File: src/rtl/echo_ctrl_pkg.sv
// rtl/echo_ctrl_pkg.sv - shared state encoding and delay clamp helpers for the echo delay-line controller
package echo_ctrl_pkg;

    typedef enum logic [1:0] {
        ST_IDLE  = 2'd0,
        ST_FLUSH = 2'd1,
        ST_PRIME = 2'd2,
        ST_RUN   = 2'd3
    } echo_state_t;

    localparam int unsigned DEFAULT_FIFO_DEPTH = 4096;
    localparam int unsigned DELAY_MIN          = 1;
    localparam int unsigned DELAY_MAX          = DEFAULT_FIFO_DEPTH - 1;

    // A zero delay cannot be primed, and the FIFO must keep one free slot.
    function automatic int unsigned clamp_delay(input int unsigned d, input int unsigned max_d);
        if (d < DELAY_MIN) return DELAY_MIN;
        if (d > max_d)     return max_d;
        return d;
    endfunction

endpackage

File: src/rtl/echo_delay_ctrl.sv
// rtl/echo_delay_ctrl.sv - primes the echo FIFO to a programmable delay and holds its occupancy constant
module echo_delay_ctrl
    import echo_ctrl_pkg::*;
#(
    parameter int DELAY_W      = 12,
    parameter int FIFO_DEPTH   = 4096,
    parameter int FLUSH_CYCLES = 4
) (
    input  logic               sck,
    input  logic               rst,
    input  logic               enable,
    input  logic               sample_valid,
    input  logic [DELAY_W-1:0] cfg_delay,
    input  logic               cfg_load,
    input  logic               fifo_full,
    input  logic               fifo_empty,
    output logic               fifo_rst,
    output logic               fifo_wr_en,
    output logic               fifo_rd_en,
    output logic               echo_valid,
    output logic [DELAY_W:0]   level,
    output logic               busy,
    output logic               err
);

    localparam int          CNT_W     = (FLUSH_CYCLES > 1) ? $clog2(FLUSH_CYCLES) : 1;
    localparam int unsigned DELAY_LIM = FIFO_DEPTH - 1;

    echo_state_t        state_q, state_d;
    logic [CNT_W-1:0]   flush_cnt_q, flush_cnt_d;
    logic [DELAY_W:0]   level_q, level_d, level_inc;
    logic [DELAY_W-1:0] delay_q, delay_d;
    logic               err_q, err_d;
    logic               overflow, underflow;

    assign overflow  = (state_q == ST_PRIME) && sample_valid && fifo_full;
    assign underflow = (state_q == ST_RUN)   && sample_valid && fifo_empty;
    assign level_inc = level_q + 1'b1;

    // Enables follow the strobe combinationally so the write lands in the strobe cycle.
    assign fifo_rst   = (state_q == ST_FLUSH);
    assign busy       = (state_q == ST_FLUSH) || (state_q == ST_PRIME);
    assign echo_valid = (state_q == ST_RUN);
    assign fifo_wr_en = sample_valid && (((state_q == ST_PRIME) && !fifo_full) || (state_q == ST_RUN));
    assign fifo_rd_en = sample_valid && (state_q == ST_RUN) && !fifo_empty;
    assign level      = level_q;
    assign err        = err_q;

    always_comb begin
        state_d     = state_q;
        flush_cnt_d = flush_cnt_q;
        level_d     = level_q;
        delay_d     = delay_q;
        err_d       = err_q;

        if (cfg_load) begin
            delay_d = DELAY_W'(clamp_delay(32'(cfg_delay), DELAY_LIM));
            err_d   = 1'b0;
        end

        if (!enable) begin
            state_d = ST_IDLE;
            level_d = '0;
        end else begin
            case (state_q)
                ST_IDLE: begin
                    state_d     = ST_FLUSH;
                    flush_cnt_d = '0;
                    level_d     = '0;
                end
                ST_FLUSH: begin
                    level_d = '0;
                    if (flush_cnt_q == CNT_W'(FLUSH_CYCLES - 1)) begin
                        state_d = ST_PRIME;
                    end else begin
                        flush_cnt_d = flush_cnt_q + 1'b1;
                    end
                end
                ST_PRIME: begin
                    if (cfg_load || overflow) begin
                        state_d     = ST_FLUSH;
                        flush_cnt_d = '0;
                        level_d     = '0;
                        if (!cfg_load) err_d = 1'b1;
                    end else if (sample_valid) begin
                        level_d = level_inc;
                        if (level_inc == {1'b0, delay_q}) state_d = ST_RUN;
                    end
                end
                ST_RUN: begin
                    // Balanced read/write leaves level untouched here.
                    if (cfg_load || underflow) begin
                        state_d     = ST_FLUSH;
                        flush_cnt_d = '0;
                        level_d     = '0;
                        if (!cfg_load) err_d = 1'b1;
                    end
                end
                default: state_d = ST_IDLE;
            endcase
        end
    end

    always_ff @(posedge sck) begin
        if (rst) begin
            state_q     <= ST_IDLE;
            flush_cnt_q <= '0;
            level_q     <= '0;
            delay_q     <= DELAY_W'(DELAY_MIN);
            err_q       <= 1'b0;
        end else begin
            state_q     <= state_d;
            flush_cnt_q <= flush_cnt_d;
            level_q     <= level_d;
            delay_q     <= delay_d;
            err_q       <= err_d;
        end
    end

endmodule

File: config.mk
export PLATFORM = ihp-sg13g2
export DESIGN_NAME = echo_delay_ctrl
export DESIGN_NICKNAME = d
export VERILOG_FILES = /design/src/rtl/echo_ctrl_pkg.sv /design/src/rtl/echo_delay_ctrl.sv
export SDC_FILE = /design/constraint.sdc
export NUM_CORES = 1
export LEC_CHECK = 0
export BUFFER_PORTS_ARGS = -buffer_cell sg13g2_buf_2
export CELL_PAD_IN_SITES_DETAIL_PLACEMENT = 1
export CELL_PAD_IN_SITES_GLOBAL_PLACEMENT = 2
export CORE_MARGIN = 25
export CORE_UTILIZATION = 38
export CTS_CLUSTER_DIAMETER = 200
export CTS_CLUSTER_SIZE = 7
export DETAILED_ROUTE_END_ITERATION = 12
export GPL_TIMING_DRIVEN = 0
export PLACE_DENSITY = 0.95
export SYNTH_ARGS = -nofsm -noshare
export SYNTH_HDL_FRONTEND = slang
export SYNTH_SLANG_ARGS = --single-unit
File: constraint.sdc
create_clock -name sck -period 2.3 [get_ports sck]
set_input_delay 0.23 -clock sck [delete_from_list [all_inputs] [get_ports sck]]
set_output_delay 0.23 -clock sck [all_outputs]
set_load 0.05 [all_outputs]
==> impl_metrics.ini, run 1 <==
[run_status]
status = finished, final reports clean

[timing]
hold_violations = 0
skew_ps = 4.26
slew_headroom_pct = 86.4
fin_crit_sh_pct = 70.2
rsz0062_at_grt = false
fin_crit_ps = 1610
setup-violations-final = 0
drv_fanout = 0
fmax_mhz = 619
drv_slew = 0
worst-slew-pin-transition_ps = 341
setup_tns_ps = 0

[cts]
cts_setup_buffers = 0
cts_max_level = 3
clkLatencyLatePin_ps = 230
root_buffer = buf_4
clock-sinks = 30
cts_resized = 0
clk_path_buf_depth = 2
clk_pin_slew_ps = 40
ctsHoldBuffers = 0
cts_buffers = 9
cts_tree = done

[place]
place_congestion = 0.494
numPortBuffers = 36
dp_hpwl_mm = 6.28
placed_area_sq_mm = 0.00400

[synth]
synth-seq-cells = 30
syn_inst = 231
ys_warn_count = 1
synth_seq_area_share_pct = 43.5
ys_types = 29
syn_avg_cell_area_sq_um = 14.6
syn_area_sq_mm = 0.00338

[global_route]
gr-usage-all-layers_pct = 5.42
grt_antenna_before_repair = 0
metal2_usage_pct = 13.9
metal3_usage_pct = 8.33
top_usage_layer = Metal2
grt_max_degree = 9
use_metal4_pct = 0.0859
grt_pass1_wl_mm = 12.7
grt_pass1_vias = 1996
grt_overflow_total = 0

[die]
nWellTaps = 0
io_pins = 38
dieWidth_um = 144
initial_core_util_pct = 39.8
std_cell_rows = 24
fp.dieH_um = 144
dieArea_sq_mm = 0.0208
core_area_sq_mm = 0.00849

[drt]
dr_total_vias = 1831
drt-total-wl_mm = 7.88
dr.pass1.iters = 4
drc_errors = 0
via_per_inst = 5.74
drt_iter0_markers = 83
ant_nets = 0
routedWlPerCell_um = 24.7

[final_layout]
syn2layout_area_growth_pct = 22.7
seq_area_sq_mm = 0.00147
final_area_sq_mm = 0.00414
fill_cells = 622
drive_gt1_share_pct = 15.7
final_cell_mix = a21oi_1, buf_2, dfrbpq_1, tiehi, buf_1
nNetsFinal = 338
multi_input_area_sq_mm = 0.00176
n_antenna_cell = 0
mostFrequentLayoutCell = a21oi_1

[setup_path]
cp-start-kind = flop
crit_chain = buf_1 > nand4_1 > nor3_2 > xnor2_1 > nand3b_1 > a221oi_1 > a21o_1
cp_data_arrival_time_ps = 1730
path_buf_inv = 1
critPathKind = reg -> reg
cpLargestDelayFamily = simple AND/OR/NAND/NOR gates
path_max_fanout = 8
end_kind = flop
slowest_stage = nand4_1
cp.required_ps = 2410
crit_path_max_incr_delay_ps = 300

[run]
maxCapViolations = 0

[min_path]
hp-class = in -> reg

[pwr]
p_leak_nw = 255
p_per_area_mw_per_mm2 = 259
ir_drop_mv = 4.93
[power breakdown]
part,total (mW),internal [mW],switching (mW)
sequential,0.726,0.719,0.00692
combinational,0.0752,0.0325,0.0426
clock,0.271,0.145,0.126
[cell type report]
class	instances	area share, %
multi-input cells	178	42.4
clock buffers	9	3.15
flip-flops and latches	30	35.5
plain buffers	11	2.01
tie cells	30	5.25
repair buffers	48	9.98
inverters	11	1.44
clock inverters	2	0.263
[final timing paths]
| path | from | to | slack [ps] | depth (start not counted) |
|---|---|---|---|---|
| setup / recovery | level[0]$_SDFFE_PP0P_ | state_q[0]$_SDFFE_PP0P_ | 690 | 7 |
| hold / removal | rst | flush_cnt_q[0]$_SDFFE_PP0P_ | 150 | 2 |
| setup reg to reg | level[0]$_SDFFE_PP0P_ | state_q[0]$_SDFFE_PP0P_ | 690 | 7 |
| hold reg to reg | flush_cnt_q[1]$_SDFFE_PP0P_ | flush_cnt_q[1]$_SDFFE_PP0P_ | 300 | 2 |
[flip-flops by register name, summed over array words and instances, names as in the netlist]
register,flops
state_q,2
delay_q,12
level,13
err,1
flush_cnt_q,2
[per-stage QoR]
| stage | power [mW] | worst slack, ps | util [%] | hold WS [ps] | instances |
|---|---|---|---|---|---|
| after floorplan | 0.779 | 808 | - | 263 | 260 |
| after detailed placement | 0.808 | 597 | 47.1 | 290 | 308 |
| final | 1.07 | 686 | 48.8 | 149 | 319 |
| after global routing | 1.12 | 532 | 48.8 | 134 | 319 |
| after global placement | 0.804 | 778 | 46.1 | 276 | 296 |
| after CTS | 1.08 | 705 | 48.8 | 146 | 319 |
[layer usage]
metal   vias up  wire length [um]
Metal5        -                 0
Metal3       12              3490
Metal1      981                 -
Metal2      838              4330
Metal4        0                64
[Yosys cell counts, drive strengths merged]
cell | n | area, sq um
nor2b | 4 | 36.3
and4 | 2 | 29.0
and2 | 4 | 36.3
or4 | 3 | 43.5
nand2b | 17 | 154
tiehi | 1 | 7.26
a21o | 2 | 25.4
a221oi | 2 | 29.0
xor2 | 3 | 43.5
nor2 | 14 | 102
nor3 | 12 | 116
nand2 | 20 | 149
mux2 | 1 | 18.1
a21oi | 40 | 363
nand3 | 8 | 72.6
nand4 | 6 | 65.3
inv | 11 | 59.9
nand3b | 9 | 114
or3 | 1 | 12.7
xnor2 | 9 | 131
buf | 11 | 83.5
o21ai | 11 | 99.8
and3 | 5 | 63.5
dfrbpq | 30 | 1470
nor4 | 5 | 54.4
[logic make-up after synthesis]
family / after synthesis / synth area share [%]
and+or+nand+nor: 110 / 31.0
muxes: 1 / 0.537
buffers and inverters: 22 / 4.24
xor gates and xnor gates: 12 / 5.16
DFF: 30 / 43.5
AOI/OAI and AO/OA: 55 / 15.3
other: 1 / 0.215
Note: power is estimated with default switching activity, not from simulation.
==> run 2: changes to the inputs <==
--- a/config.mk
+++ b/config.mk
@@ -9,12 +9,12 @@
 export CELL_PAD_IN_SITES_DETAIL_PLACEMENT = 1
 export CELL_PAD_IN_SITES_GLOBAL_PLACEMENT = 2
 export CORE_MARGIN = 25
-export CORE_UTILIZATION = 38
+export CORE_UTILIZATION = 36
 export CTS_CLUSTER_DIAMETER = 200
 export CTS_CLUSTER_SIZE = 7
 export DETAILED_ROUTE_END_ITERATION = 12
 export GPL_TIMING_DRIVEN = 0
-export PLACE_DENSITY = 0.95
+export PLACE_DENSITY = 0.91
 export SYNTH_ARGS = -nofsm -noshare
 export SYNTH_HDL_FRONTEND = slang
 export SYNTH_SLANG_ARGS = --single-unit
==> constraint.sdc (replaced) <==
create_clock -name sck -period 1.63 [get_ports sck]
set_input_delay 0.163 -clock sck [delete_from_list [all_inputs] [get_ports sck]]
set_output_delay 0.163 -clock sck [all_outputs]
set_load 0.05 [all_outputs]
==> run 2 against run 1 <==
Against the previous run: register-to-register slack lost 570 ps; cell area grew 0.70%; die area grew 3.6%; critical path depth grew 1; sequential power grew 40%; critical path type unchanged; highest routed layer unchanged; worst setup slack lost 570 ps; clock power grew 42%.
==> impl_metrics.ini, run 2 (same netlist as run 1, synthesis figures left out) <==
[drt]
ant_nets = 0
drc_errors = 0
drt_iter0_markers = 68
routedWlPerCell_um = 24.2
metal4_wirelength_um = 233
wl_metal3_mm = 3.34
dr_total_vias = 1852
drt-total-wl_mm = 7.77
dr.pass1.iters = 4
via_per_inst = 5.77
metal2Wirelength_mm = 4.20

[pwr]
p_per_area_mw_per_mm2 = 363
ir_drop_mv = 3.22
p_leak_nw = 289
p_total_mw = 1.51

[timing]
skew_ps = 4.50
drv_fanout = 0
setup_tns_ps = 0
worst-slew-pin-transition_ps = 303
fin_crit_sh_pct = 92.7
drv_slew = 0
fin_crit_ps = 1510
slew_headroom_pct = 87.9
hold_violations = 0
setup-violations-final = 0
fmax_mhz = 662
rsz0062_at_grt = false

[die]
initial_core_util_pct = 37.2
io_pins = 38
core_area_sq_mm = 0.00907
dieArea_sq_mm = 0.0216
nWellTaps = 0
dieWidth_um = 147
std_cell_rows = 25
fp.dieH_um = 147

[setup_path]
cp_data_arrival_time_ps = 1610
critPathKind = reg -> reg
crit_chain = and4_1 > buf_2 > and4_1 > buf_2 > xnor2_1 > nand3_1 > a221oi_1 > a21o_1
crit_path_max_incr_delay_ps = 280
end_kind = flop
slowest_stage = dfrbpq_1
path_max_fanout = 8
cp-start-kind = flop
cp.required_ps = 1730

[cts]
root_buffer = buf_4
clk_pin_slew_ps = 40
clock-sinks = 30
clk_path_buf_depth = 2
cts_tree = done
cts_max_level = 3
cts_buffers = 9
clkLatencyLatePin_ps = 220
ctsHoldBuffers = 0

[final_layout]
n_antenna_cell = 0
syn2layout_area_growth_pct = 23.5
final_cell_mix = buf_2, a21oi_1, dfrbpq_1, tiehi, buf_1
drive_gt1_share_pct = 16.5
largest_reg_flops = 13
fill_cells = 671
nNetsFinal = 340

[min_path]
hp-class = in -> reg

[place]
numPortBuffers = 36
place_congestion = 0.492
dp_hpwl_mm = 6.33

[global_route]
grt_pass1_wl_mm = 12.6
grt_pass1_vias = 1986
grt_antenna_before_repair = 0
grt_overflow_total = 0
gr-usage-all-layers_pct = 5.21
grt_max_degree = 9

[run]
maxCapViolations = 0

[run_status]
status = finished, final reports clean
==> run 2: changes by cell type in the layout (fill, tap and decap cells not counted) <==
cell,before,now
buf_4,9,10
a21oi_1,40,39
a21oi_2,0,1
buf_2,38,39
==> run 2: stage by stage <==
stage	hold WS, ps	cells	util, %	cell area (sq um)	setup WS [ps]
finish	99.7	321	46.0	4170	118
global placement	273	296	43.2	3920	54.2
floorplan	216	260	-	3590	138
detailed placement	278	308	44.1	4000	-11.7
CTS	82.1	321	45.9	4160	32.0
global route	78.4	321	46.0	4170	8.49
==> run 2: repair_timing <==
| item | in CTS | in global routing |
|---|---|---|
| setup endpoints to repair | 1 | 7 |
| pin swaps | 0 | 1 |
| resized for setup | 0 | 3 |
| setup buffers | 2 | 0 |
==> run 2: area by class of cell <==
cell class              instances  area [sq um]  area share [%]
plain buffers                  11          83.5            2.00
clock buffers                   9           131            3.13
clock inverters                 2          10.9           0.261
inverters                      11          59.9            1.43
multi-input cells             178          1760            42.3
flip-flops and latches         30          1470            35.2
tie cells                      30           218            5.22
repair buffers                 50           437            10.5
==> run 2: layer usage <==
layer | vias up | share of wire [%] | GRT usage (%)
Metal1 | 990 | - | -
Metal2 | 835 | 54 | 13.7
Metal3 | 27 | 43 | 7.85
Metal4 | 0 | 3.0 | 0
Metal5 | - | 0 | 0
==> run 2: worst paths after layout <==
path / start / to / slack (ps) / cells after the start
worst max-delay path: level[1]$_SDFFE_PP0P_ / state_q[0]$_SDFFE_PP0P_ / 120 / 8
worst min-delay path: rst / delay_q[11]$_SDFFE_PP0P_ / 100 / 2
worst max register to register: level[1]$_SDFFE_PP0P_ / state_q[0]$_SDFFE_PP0P_ / 120 / 8
worst min register to register: flush_cnt_q[1]$_SDFFE_PP0P_ / flush_cnt_q[1]$_SDFFE_PP0P_ / 290 / 2
==> run 2: power breakdown <==
group          internal [mW]  total, mW  switching, mW
Sequential              1.01       1.02        0.00951
Clock                  0.205      0.385          0.179
Combinational         0.0459      0.106         0.0598
Total                   1.27       1.51          0.249
==> run 2: worst max-delay path, delay by kind of cell (launching register included) <==
kind,cells,cell delay (ps)
XOR/XNOR,1,100
buffers and inverters,2,230
AND/OR/NAND/NOR,3,460
AO/OA/AOI/OAI,2,330
flip-flops,1,280
==> run 3: changes to the inputs <==
--- a/config.mk
+++ b/config.mk
@@ -9,12 +9,13 @@
 export CELL_PAD_IN_SITES_DETAIL_PLACEMENT = 1
 export CELL_PAD_IN_SITES_GLOBAL_PLACEMENT = 2
 export CORE_MARGIN = 25
-export CORE_UTILIZATION = 36
+export CORE_UTILIZATION = 32
 export CTS_CLUSTER_DIAMETER = 200
 export CTS_CLUSTER_SIZE = 7
 export DETAILED_ROUTE_END_ITERATION = 12
 export GPL_TIMING_DRIVEN = 0
-export PLACE_DENSITY = 0.91
+export MAX_ROUTING_LAYER = Metal4
+export PLACE_DENSITY = 0.86
 export SYNTH_ARGS = -nofsm -noshare
 export SYNTH_HDL_FRONTEND = slang
 export SYNTH_SLANG_ARGS = --single-unit
==> constraint.sdc (replaced) <==
create_clock -name sck -period 1.3 [get_ports sck]
set_input_delay 0.13 -clock sck [delete_from_list [all_inputs] [get_ports sck]]
set_output_delay 0.13 -clock sck [all_outputs]
set_load 0.05 [all_outputs]
==> run 3 against run 2 <==
Against the previous run: highest routed layer unchanged; maximum frequency increased by 16%; clock power increased by 42%; the flow now finishes with violations (negative setup slack); first-iteration DRC count increased by 13%; cell area increased by 4.4%; sequential share of layout area decreased by 1.2 points; largest power group unchanged.
==> impl_metrics.ini, run 3 (same netlist as run 1, synthesis figures left out) <==
[final_layout]
largest_reg_flops = 13
final_cell_mix = buf_2, a21oi_1, buf_1, tiehi, dfrbpq_1
fill_cells = 782
drive_gt1_share_pct = 21.4
syn2layout_area_growth_pct = 28.9
layoutNonFillerInstCount = 336
final_area_sq_mm = 0.00436
mostFrequentLayoutCell = buf_2
seq_area_sq_mm = 0.00148
n_antenna_cell = 0
multi_input_area_sq_mm = 0.00179
nNetsFinal = 350

[pwr]
p_leak_nw = 334
p_per_area_mw_per_mm2 = 451
p_total_mw = 1.97
ir_drop_mv = 5.65

[place]
dp_hpwl_mm = 6.30
numPortBuffers = 36
placed_area_sq_mm = 0.00401
place_congestion = 0.618
dpl.cell_count = 308

[drt]
dr_total_vias = 1885
drt-total-wl_mm = 7.94
drt_iter0_markers = 77
dr.pass1.iters = 4
ant_nets = 0
routedWlPerCell_um = 23.6
drc_errors = 0
via_per_inst = 5.61

[timing]
drv_slew = 0
fmax_mhz = 765
hold_violations = 0
fin_crit_ps = 1310
rsz0062_at_grt = true
whs_ps = 42.9
worst-slew-pin-transition_ps = 241
setup-violations-final = 1
setup_slack_ps = -7.35
skew_ps = 5.60
drv_fanout = 0
fin_crit_sh_pct = 101
slew_headroom_pct = 90.4

[global_route]
grt_overflow_total = 0
gr-usage-all-layers_pct = 6.58
metal2_usage_pct = 11.9
use_metal4_pct = 0
metal3_usage_pct = 7.60
grt_pass1_wl_mm = 12.3
top_usage_layer = Metal2
grt_antenna_before_repair = 0
grt_pass1_vias = 1987
grt_max_degree = 9

[die]
io_pins = 38
std_cell_rows = 26
dieArea_sq_mm = 0.0233
core_area_sq_mm = 0.0100
fp.dieH_um = 153
nWellTaps = 0
initial_core_util_pct = 33.6
dieWidth_um = 153

[setup_path]
end_kind = flop
crit_chain = nand4_1 > buf_4 > nor3_2 > buf_1 > nor3_1 > o21ai_1 > a221oi_1 > a21o_1
cp.required_ps = 1410
cp_data_arrival_time_ps = 1420
path_max_fanout = 6
slowest_stage = dfrbpq_2
crit_path_max_incr_delay_ps = 230
cp-start-kind = flop
critPathKind = reg -> reg

[cts]
clkLatencyLatePin_ps = 230
cts_max_level = 3
ctsHoldBuffers = 0
cts_buffers = 9
clk_path_buf_depth = 2
cts_tree = done
root_buffer = buf_4
clk_pin_slew_ps = 40
clock-sinks = 30

[min_path]
hp-class = in -> reg

[run_status]
violations = negative setup slack
status = finished with violations

[run]
maxCapViolations = 0
[run 3: worst max-delay path: cells and delay by family (launching register included)]
| family | cells | cell delay (ps) |
|---|---|---|
| and+or+nand+nor | 3 | 350 |
| AOI/OAI and AO/OA | 3 | 340 |
| buffers and inverters | 2 | 280 |
| DFF | 1 | 230 |
[run 3: worst paths after layout]
kind / cells after the start / start / slack [ps] / to
hold / removal: 2 / rst / 40 / delay_q[11]$_SDFFE_PP0P_
setup / recovery: 8 / level[3]$_SDFFE_PP0P_ / -7 / state_q[0]$_SDFFE_PP0P_
setup reg to reg: 8 / level[3]$_SDFFE_PP0P_ / -7 / state_q[0]$_SDFFE_PP0P_
hold reg to reg: 2 / flush_cnt_q[1]$_SDFFE_PP0P_ / 310 / flush_cnt_q[1]$_SDFFE_PP0P_
[run 3: final cells by class]
type / count / share of cell area, %
Sequential cell: 30 / 34.0
Multi-Input combinational cell: 178 / 41.1
Tie cell: 30 / 5.00
Clock inverter: 2 / 0.250
Buffer: 9 / 1.54
Timing Repair Buffer: 62 / 12.9
Inverter: 11 / 1.37
Clock buffer: 14 / 3.83
[run 3: per-stage QoR]
stage / setup slack, ps / utilization [%] / setup TNS (ps)
floorplan: -76.7 / - / -76.7
global placement: -228 / 39.1 / -414
detailed placement: -373 / 39.9 / -2270
CTS: -177 / 42.8 / -177
global route: -124 / 43.4 / -125
finish: -7.35 / 43.4 / -7.35
[run 3: power breakdown]
group | total, mW | internal, mW | switching, mW
Combinational | 0.137 | 0.0623 | 0.0748
Sequential | 1.28 | 1.27 | 0.0115
Clock | 0.545 | 0.300 | 0.244
Total | 1.97 | 1.63 | 0.331
[run 3: metal layers]
metal / part of all wire (%) / up-vias / wire length (um)
Metal5: 0 / - / 0
Metal4: 2.9 / 0 / 231
Metal3: 46 / 32 / 3640
Metal2: 51 / 842 / 4070
Metal1: - / 1011 / -
[run 3: what timing repair did]
action,in CTS,in global routing
gates cloned,0,0
pin swaps,5,8
endpoints found under the setup margin,12,15
endpoints found under the hold margin,0,0
resized for setup,15,13
setup buffers,5,10
